[src/rtl/i2c_req_arbiter.sv]
// Two-requester round-robin arbiter that sequences one command at a time into
// the shared I2C master. It waits for completion or timeout, then reports done/err to the owner.
module i2c_req_arbiter #(
    parameter int DATAWIDTH = 8,
    parameter int ADDRWIDTH = 6,
    parameter int TIMEOUT   = 64
) (
    input  logic                           clk,
    input  logic                           reset,
    input  logic [1:0]                     req_valid,
    input  logic [1:0]                     req_rw,
    input  logic [2*ADDRWIDTH-1:0]         req_addr,
    input  logic [2*DATAWIDTH-1:0]         req_data,
    input  logic [2*$clog2(DATAWIDTH)-1:0] req_shift,
    input  logic [1:0]                     req_msbin,
    input  logic [1:0]                     req_lsbin,
    output logic [1:0]                     req_ack,
    output logic [1:0]                     req_done,
    output logic                           req_err,
    output logic                           m_wr_en,
    output logic                           m_rd_en,
    output logic [ADDRWIDTH-1:0]           m_addr,
    output logic [DATAWIDTH-1:0]           m_D,
    output logic [$clog2(DATAWIDTH)-1:0]   m_S,
    output logic                           m_MSBIn,
    output logic                           m_LSBIn,
    input  logic                           m_done,
    output logic                           busy
);

    localparam int SW = $clog2(DATAWIDTH);
    localparam int CW = $clog2(TIMEOUT + 1);
    localparam logic [CW-1:0] CNT_LAST = CW'(TIMEOUT - 1);

    typedef enum logic [1:0] {
        ST_IDLE  = 2'd0,
        ST_ISSUE = 2'd1,
        ST_WAIT  = 2'd2,
        ST_DONE  = 2'd3
    } state_t;

    state_t          state_q, state_d;
    logic            grant_q, grant_d;
    logic            ptr_q, ptr_d;
    logic [CW-1:0]   cnt_q, cnt_d;
    logic [1:0]      ack_q, ack_d;
    logic [1:0]      done_q, done_d;
    logic            err_q, err_d;
    logic            wr_en_q, wr_en_d;
    logic            rd_en_q, rd_en_d;
    logic [ADDRWIDTH-1:0] addr_q, addr_d;
    logic [DATAWIDTH-1:0] data_q, data_d;
    logic [SW-1:0]   shift_q, shift_d;
    logic            msbin_q, msbin_d;
    logic            lsbin_q, lsbin_d;
    logic            busy_q, busy_d;
    logic            sel;

    // Contention goes to the pointer; a lone requester wins outright.
    assign sel = (req_valid == 2'b11) ? ptr_q : req_valid[1];

    always_comb begin
        state_d = state_q;
        grant_d = grant_q;
        ptr_d   = ptr_q;
        cnt_d   = cnt_q;
        ack_d   = 2'b00;
        done_d  = 2'b00;
        err_d   = 1'b0;
        wr_en_d = 1'b0;
        rd_en_d = 1'b0;
        addr_d  = addr_q;
        data_d  = data_q;
        shift_d = shift_q;
        msbin_d = msbin_q;
        lsbin_d = lsbin_q;

        case (state_q)
            ST_IDLE: begin
                if (|req_valid) begin
                    grant_d = sel;
                    addr_d  = sel ? req_addr[2*ADDRWIDTH-1:ADDRWIDTH] : req_addr[ADDRWIDTH-1:0];
                    data_d  = sel ? req_data[2*DATAWIDTH-1:DATAWIDTH] : req_data[DATAWIDTH-1:0];
                    shift_d = sel ? req_shift[2*SW-1:SW] : req_shift[SW-1:0];
                    msbin_d = req_msbin[sel];
                    lsbin_d = req_lsbin[sel];
                    ack_d   = sel ? 2'b10 : 2'b01;
                    wr_en_d = ~req_rw[sel];
                    rd_en_d = req_rw[sel];
                    cnt_d   = '0;
                    state_d = ST_ISSUE;
                end
            end
            ST_ISSUE: begin
                // The counter tracks cycles elapsed since the ISSUE cycle.
                cnt_d   = cnt_q + 1'b1;
                state_d = ST_WAIT;
            end
            ST_WAIT: begin
                if (m_done) begin
                    done_d  = grant_q ? 2'b10 : 2'b01;
                    err_d   = 1'b0;
                    state_d = ST_DONE;
                end else if (cnt_q >= CNT_LAST) begin
                    done_d  = grant_q ? 2'b10 : 2'b01;
                    err_d   = 1'b1;
                    state_d = ST_DONE;
                end else begin
                    cnt_d = cnt_q + 1'b1;
                end
            end
            ST_DONE: begin
                ptr_d   = ~grant_q;
                state_d = ST_IDLE;
            end
            default: state_d = ST_IDLE;
        endcase

        busy_d = (state_d != ST_IDLE);
    end

    always_ff @(posedge clk) begin
        if (reset) begin
            state_q <= ST_IDLE;
            grant_q <= 1'b0;
            ptr_q   <= 1'b0;
            cnt_q   <= '0;
            ack_q   <= 2'b00;
            done_q  <= 2'b00;
            err_q   <= 1'b0;
            wr_en_q <= 1'b0;
            rd_en_q <= 1'b0;
            addr_q  <= '0;
            data_q  <= '0;
            shift_q <= '0;
            msbin_q <= 1'b0;
            lsbin_q <= 1'b0;
            busy_q  <= 1'b0;
        end else begin
            state_q <= state_d;
            grant_q <= grant_d;
            ptr_q   <= ptr_d;
            cnt_q   <= cnt_d;
            ack_q   <= ack_d;
            done_q  <= done_d;
            err_q   <= err_d;
            wr_en_q <= wr_en_d;
            rd_en_q <= rd_en_d;
            addr_q  <= addr_d;
            data_q  <= data_d;
            shift_q <= shift_d;
            msbin_q <= msbin_d;
            lsbin_q <= lsbin_d;
            busy_q  <= busy_d;
        end
    end

    assign req_ack  = ack_q;
    assign req_done = done_q;
    assign req_err  = err_q;
    assign m_wr_en  = wr_en_q;
    assign m_rd_en  = rd_en_q;
    assign m_addr   = addr_q;
    assign m_D      = data_q;
    assign m_S      = shift_q;
    assign m_MSBIn  = msbin_q;
    assign m_LSBIn  = lsbin_q;
    assign busy     = busy_q;

endmodule
[config.mk]
export PLATFORM = asap7
export DESIGN_NAME = i2c_req_arbiter
export DESIGN_NICKNAME = d
export VERILOG_FILES = /design/src/rtl/i2c_req_arbiter.sv
export SDC_FILE = /design/constraint.sdc
export NUM_CORES = 1
export LEC_CHECK = 0
export BUFFER_PORTS_ARGS = -buffer_cell BUFx4_ASAP7_75t_R
export CAP_MARGIN = 30
export CELL_PAD_IN_SITES_DETAIL_PLACEMENT = 1
export CELL_PAD_IN_SITES_GLOBAL_PLACEMENT = 1
export CORE_MARGIN = 1.5
export CORE_UTILIZATION = 42
export CORNER = BC
export CTS_BUF_LIST = BUFx8_ASAP7_75t_R
export CTS_CLUSTER_SIZE = 20
export DETAILED_ROUTE_END_ITERATION = 16
export PLACE_DENSITY = 0.95
export REMOVE_ABC_BUFFERS = 1
export SLEW_MARGIN = 15
export SYNTH_ARGS = -nofsm -noshare
export SYNTH_HDL_FRONTEND = slang
export SYNTH_SLANG_ARGS = --single-unit
export TNS_END_PERCENT = 30
[constraint.sdc]
# times in ps, capacitances in fF
create_clock -name clk -period 550 [get_ports clk]
set_input_delay 27.5 -clock clk [delete_from_list [all_inputs] [get_ports clk]]
set_output_delay 27.5 -clock clk [all_outputs]
set_load 2 [all_outputs]
==> impl_metrics.prom <==
# TYPE chip_impl_metric gauge
chip_impl_metric{name="setup_viol",unit=""} 0
chip_impl_metric{name="m3RoutedLength",unit="um"} 309
chip_impl_info{name="critical_path.slowest_cell",value="DFFHQNx1_ASAP7_75t_R"} 1
chip_impl_metric{name="postCtsSetupBuffers",unit=""} 0
chip_impl_metric{name="detail_route.wirelength",unit="um"} 647
chip_impl_metric{name="first_pass_grt_wire_length",unit="um"} 1060
chip_impl_metric{name="ctsHtreeMaxLevel",unit=""} 2
chip_impl_info{name="hold_path.startpoint",value="reset"} 1
chip_impl_metric{name="drt-initial-drc-count",unit=""} 105
chip_impl_metric{name="syn_avg_cell_area",unit="sq um"} 0.118
chip_impl_metric{name="synth_warnings",unit=""} 1
chip_impl_metric{name="netlist_area",unit="sq um"} 27.0
chip_impl_metric{name="cell_area_after_layout",unit="sq um"} 36.8
chip_impl_metric{name="worst_slew_pin_slew",unit="ps"} 115
chip_impl_info{name="rsz0062_at_grt",value="no"} 1
chip_impl_metric{name="irDropWorstVdd",unit="mV"} 2.07
chip_impl_metric{name="finalNonFillerCells",unit=""} 357
chip_impl_metric{name="via_count",unit=""} 2128
chip_impl_metric{name="num_io_pins",unit=""} 72
chip_impl_info{name="timing.critical_path.from_type",value="register"} 1
chip_impl_metric{name="timing.fmax",unit="MHz"} 4710
chip_impl_metric{name="timing.clock.skew",unit="ps"} 1.67
chip_impl_metric{name="postCtsHoldBufs",unit=""} 0
chip_impl_info{name="synth_comb_area_leader",value="simple AND/OR/NAND/NOR gates"} 1
chip_impl_metric{name="synth_cell_type_count",unit=""} 22
chip_impl_metric{name="grtUsageTotal",unit=""} 0.0667
chip_impl_metric{name="fin_nets",unit=""} 343
chip_impl_info{name="reg2reg_from",value="state_q[1]"} 1
chip_impl_metric{name="detail-route-antenna-nets",unit=""} 0
chip_impl_metric{name="routed_via_density",unit=""} 5.96
chip_impl_info{name="rr_endpoint",value="m_D[5]"} 1
chip_impl_info{name="timing.critical_path.from",value="state_q[1]"} 1
chip_impl_metric{name="cts-buffers-inserted",unit=""} 5
chip_impl_info{name="layout.cells.most_common_list",value="BUFx4_ASAP7_75t_R (71), INVx1_ASAP7_75t_R (43), DFFHQNx1_ASAP7_75t_R (38), NAND2x1_ASAP7_75t_R (26), AND2x2_ASAP7_75t_R (26)"} 1
chip_impl_metric{name="finish.utilization",unit=""} 0.588
chip_impl_metric{name="via_count_of_the_first_global_routing_pass",unit=""} 2237
chip_impl_metric{name="post_synth_fa_ha_maj_area_fraction",unit=""} 0
chip_impl_metric{name="wl_m2",unit="um"} 242
chip_impl_metric{name="post-place-cells",unit=""} 349
chip_impl_info{name="cts_root_buffer",value="BUFx8_ASAP7_75t_R"} 1
chip_impl_metric{name="drt-pass1-iter-count",unit=""} 3
chip_impl_metric{name="dp_hpwl",unit="um"} 518
chip_impl_info{name="most_common_library_cell_in_the_layout_ignoring_fill_and_taps",value="BUFx4_ASAP7_75t_R"} 1
chip_impl_metric{name="crit_path_max_incr_delay",unit="ps"} 53
chip_impl_info{name="status",value="complete, no violations"} 1
chip_impl_metric{name="dieWidth",unit="um"} 11.0
chip_impl_metric{name="finalWorstPathRequiredPeriod",unit="ps"} 212
chip_impl_metric{name="final-max-slew-violation-count",unit=""} 0
chip_impl_metric{name="insertion_delay",unit="ps"} 36
chip_impl_metric{name="critPathMaxFanout",unit=""} 20
chip_impl_metric{name="fp.dieArea",unit="sq um"} 121
chip_impl_metric{name="area.growth.synth_to_final",unit="%"} 36.1
chip_impl_info{name="min_to",value="cnt_q[6]"} 1
chip_impl_metric{name="detail_route.wl_per_cell",unit="um"} 1.81
chip_impl_metric{name="remaining_drc_errors",unit=""} 0
chip_impl_metric{name="largest_net_degree_at_the_start_of_global_routing",unit=""} 29
chip_impl_metric{name="pwr_density_cell",unit="nW/um^2"} 9920
chip_impl_metric{name="num_rows",unit=""} 29
chip_impl_metric{name="clockBufferDepth",unit=""} 2
chip_impl_metric{name="n_antenna_cell",unit=""} 0
chip_impl_metric{name="total_leakage_power",unit="nW"} 23.4
chip_impl_metric{name="drive_gt1_frac",unit=""} 0.478
chip_impl_metric{name="max-slew-margin-rel",unit=""} 0.641
chip_impl_metric{name="synth_cells",unit=""} 228
chip_impl_metric{name="core_area",unit="sq um"} 62.6
chip_impl_metric{name="cts.sinks",unit=""} 38
chip_impl_metric{name="simple_gate_portion_of_the_synthesized_area",unit=""} 0.255
chip_impl_metric{name="gr_ovfl_total",unit=""} 0
chip_impl_metric{name="final_hold_viol_count",unit=""} 0
chip_impl_info{name="endpoint_kind",value="register"} 1
chip_impl_metric{name="fp.dieH",unit="um"} 11.0
chip_impl_metric{name="synth_compound_gate_area_share",unit=""} 0.233
chip_impl_metric{name="regToRegSetupSlack",unit="ps"} 338
chip_impl_metric{name="post_synth_xor_area_fraction",unit=""} 0.00594
chip_impl_metric{name="cts-resized-gates",unit=""} 0
chip_impl_metric{name="reg2reg_depth",unit=""} 6
chip_impl_metric{name="place.gp.congestion",unit=""} 0.524
chip_impl_metric{name="number_of_flip_flops_and_latches_in_the_synthesized_netlist",unit=""} 38
chip_impl_metric{name="cp_data_required_time",unit="ps"} 578
chip_impl_metric{name="port-buffer-count",unit=""} 71
chip_impl_info{name="min_path_type",value="in2reg"} 1
chip_impl_metric{name="dpl-instance-area",unit="sq um"} 35.7
chip_impl_info{name="cell_breakdown_of_the_critical_path",value="INVx1 -> OR3x1 -> BUFx10 -> BUFx12 -> NAND2x1 -> OA211x2"} 1
chip_impl_metric{name="final_min_period_over_clock_period",unit=""} 0.386
chip_impl_metric{name="cap_viol_max_count",unit=""} 0
chip_impl_info{name="cts_tree",value="built"} 1
chip_impl_metric{name="synth_seq_area_share",unit=""} 0.410
chip_impl_metric{name="clk_pin_slew_worst_paths",unit="ps"} 12
chip_impl_info{name="path_class",value="reg2reg"} 1
chip_impl_metric{name="floorplan.initialDensity",unit=""} 0.432
chip_impl_metric{name="setup_total_negative_slack",unit="ps"} 0
chip_impl_metric{name="cp_data_arrival_time",unit="ps"} 241
chip_impl_metric{name="timing.hold.worst_path_depth",unit=""} 2
chip_impl_metric{name="wl_m4",unit="um"} 63
how the worst max path moves through the flow:
| stage | to | cells after the start | slack, ps |
|---|---|---|---|
| finish | m_D[5] | 6 | 338 |
| global route | m_addr[2] | 6 | 335 |
| CTS | m_D[1] | 6 | 343 |
| detailed placement | m_D[5] | 6 | 340 |
| global placement | m_rd_en | 5 | 286 |
| floorplan | m_rd_en | 5 | 303 |
report_power, final:
part | switching, mW | internal, mW | total (mW)
registers | 0.0138 | 0.133 | 0.146
logic | 0.0619 | 0.0769 | 0.139
clock network | 0.0366 | 0.0429 | 0.0796
total | 0.112 | 0.252 | 0.365
worst max-delay path: cells and delay by family (launching register included):
kind,cells,cell delay [ps]
compound gates,1,20
buf+inv,3,73
flops,1,53
simple gates,2,51
cells in the mapped netlist, drive strengths merged:
cell | instances | area (sq um)
XOR2 | 1 | 0.160
INV | 41 | 1.79
AOI22 | 1 | 0.146
OR4 | 3 | 0.335
NAND2 | 26 | 2.27
AND4 | 2 | 0.204
AOI21 | 2 | 0.233
OA21 | 5 | 0.510
DFFHQN | 38 | 11.1
AND5 | 2 | 0.233
AO22 | 1 | 0.146
AOI211 | 1 | 0.175
NOR2 | 9 | 0.787
OA211 | 23 | 2.68
OR3 | 3 | 0.262
AND2 | 26 | 2.27
BUF | 11 | 0.802
OR2 | 3 | 0.262
AND3 | 3 | 0.262
AO21 | 27 | 2.39
routing by layer:
| metal | up-vias | global-route usage | part of all wire |
|---|---|---|---|
| M7 | - | 0 | 0 |
| M6 | 0 | 0 | 0 |
| M5 | 0 | 0.0294 | 0.049 |
| M4 | 39 | 0.0340 | 0.097 |
| M3 | 109 | 0.132 | 0.48 |
| M2 | 1101 | 0.131 | 0.37 |
| M1 | 879 | - | - |
final cells by class:
cell class	instances	area (sq um)
multi-input cells	138	13.3
clock inverters	3	0.160
inverters	41	1.79
repair buffers	74	7.83
fillers	476	25.8
clock buffers	5	0.875
well taps	58	1.69
flip-flops and latches	38	11.1
stage by stage:
| step | worst slack, ps | total power, mW | hold WS (ps) |
|---|---|---|---|
| after floorplan | 303 | 0.240 | 22.2 |
| after global placement | 286 | 0.285 | 43.6 |
| after detailed placement | 340 | 0.288 | 44.1 |
| after CTS | 343 | 0.367 | 5.55 |
| after global routing | 335 | 0.376 | 6.05 |
| final | 338 | 0.365 | 5.87 |
registers in the layout (all words and copies together), names as in the netlist:
name / flops
busy: 1
cnt_q: 7
grant_q: 1
m_D: 8
m_LSBIn: 1
m_MSBIn: 1
m_S: 3
m_addr: 6
m_rd_en: 1
m_wr_en: 1
ptr_q: 1
req_ack: 2
req_done: 2
req_err: 1
state_q: 2
logic make-up (layout without fill, tap and decap cells):
| group | after synthesis | after routing |
|---|---|---|
| AO/OA/AOI/OAI | 60 | 60 |
| XOR/XNOR | 1 | 1 |
| buffers and inverters | 52 | 123 |
| flip-flops | 38 | 38 |
| AND/OR/NAND/NOR | 77 | 77 |
Power figures use the tool's default switching activity.
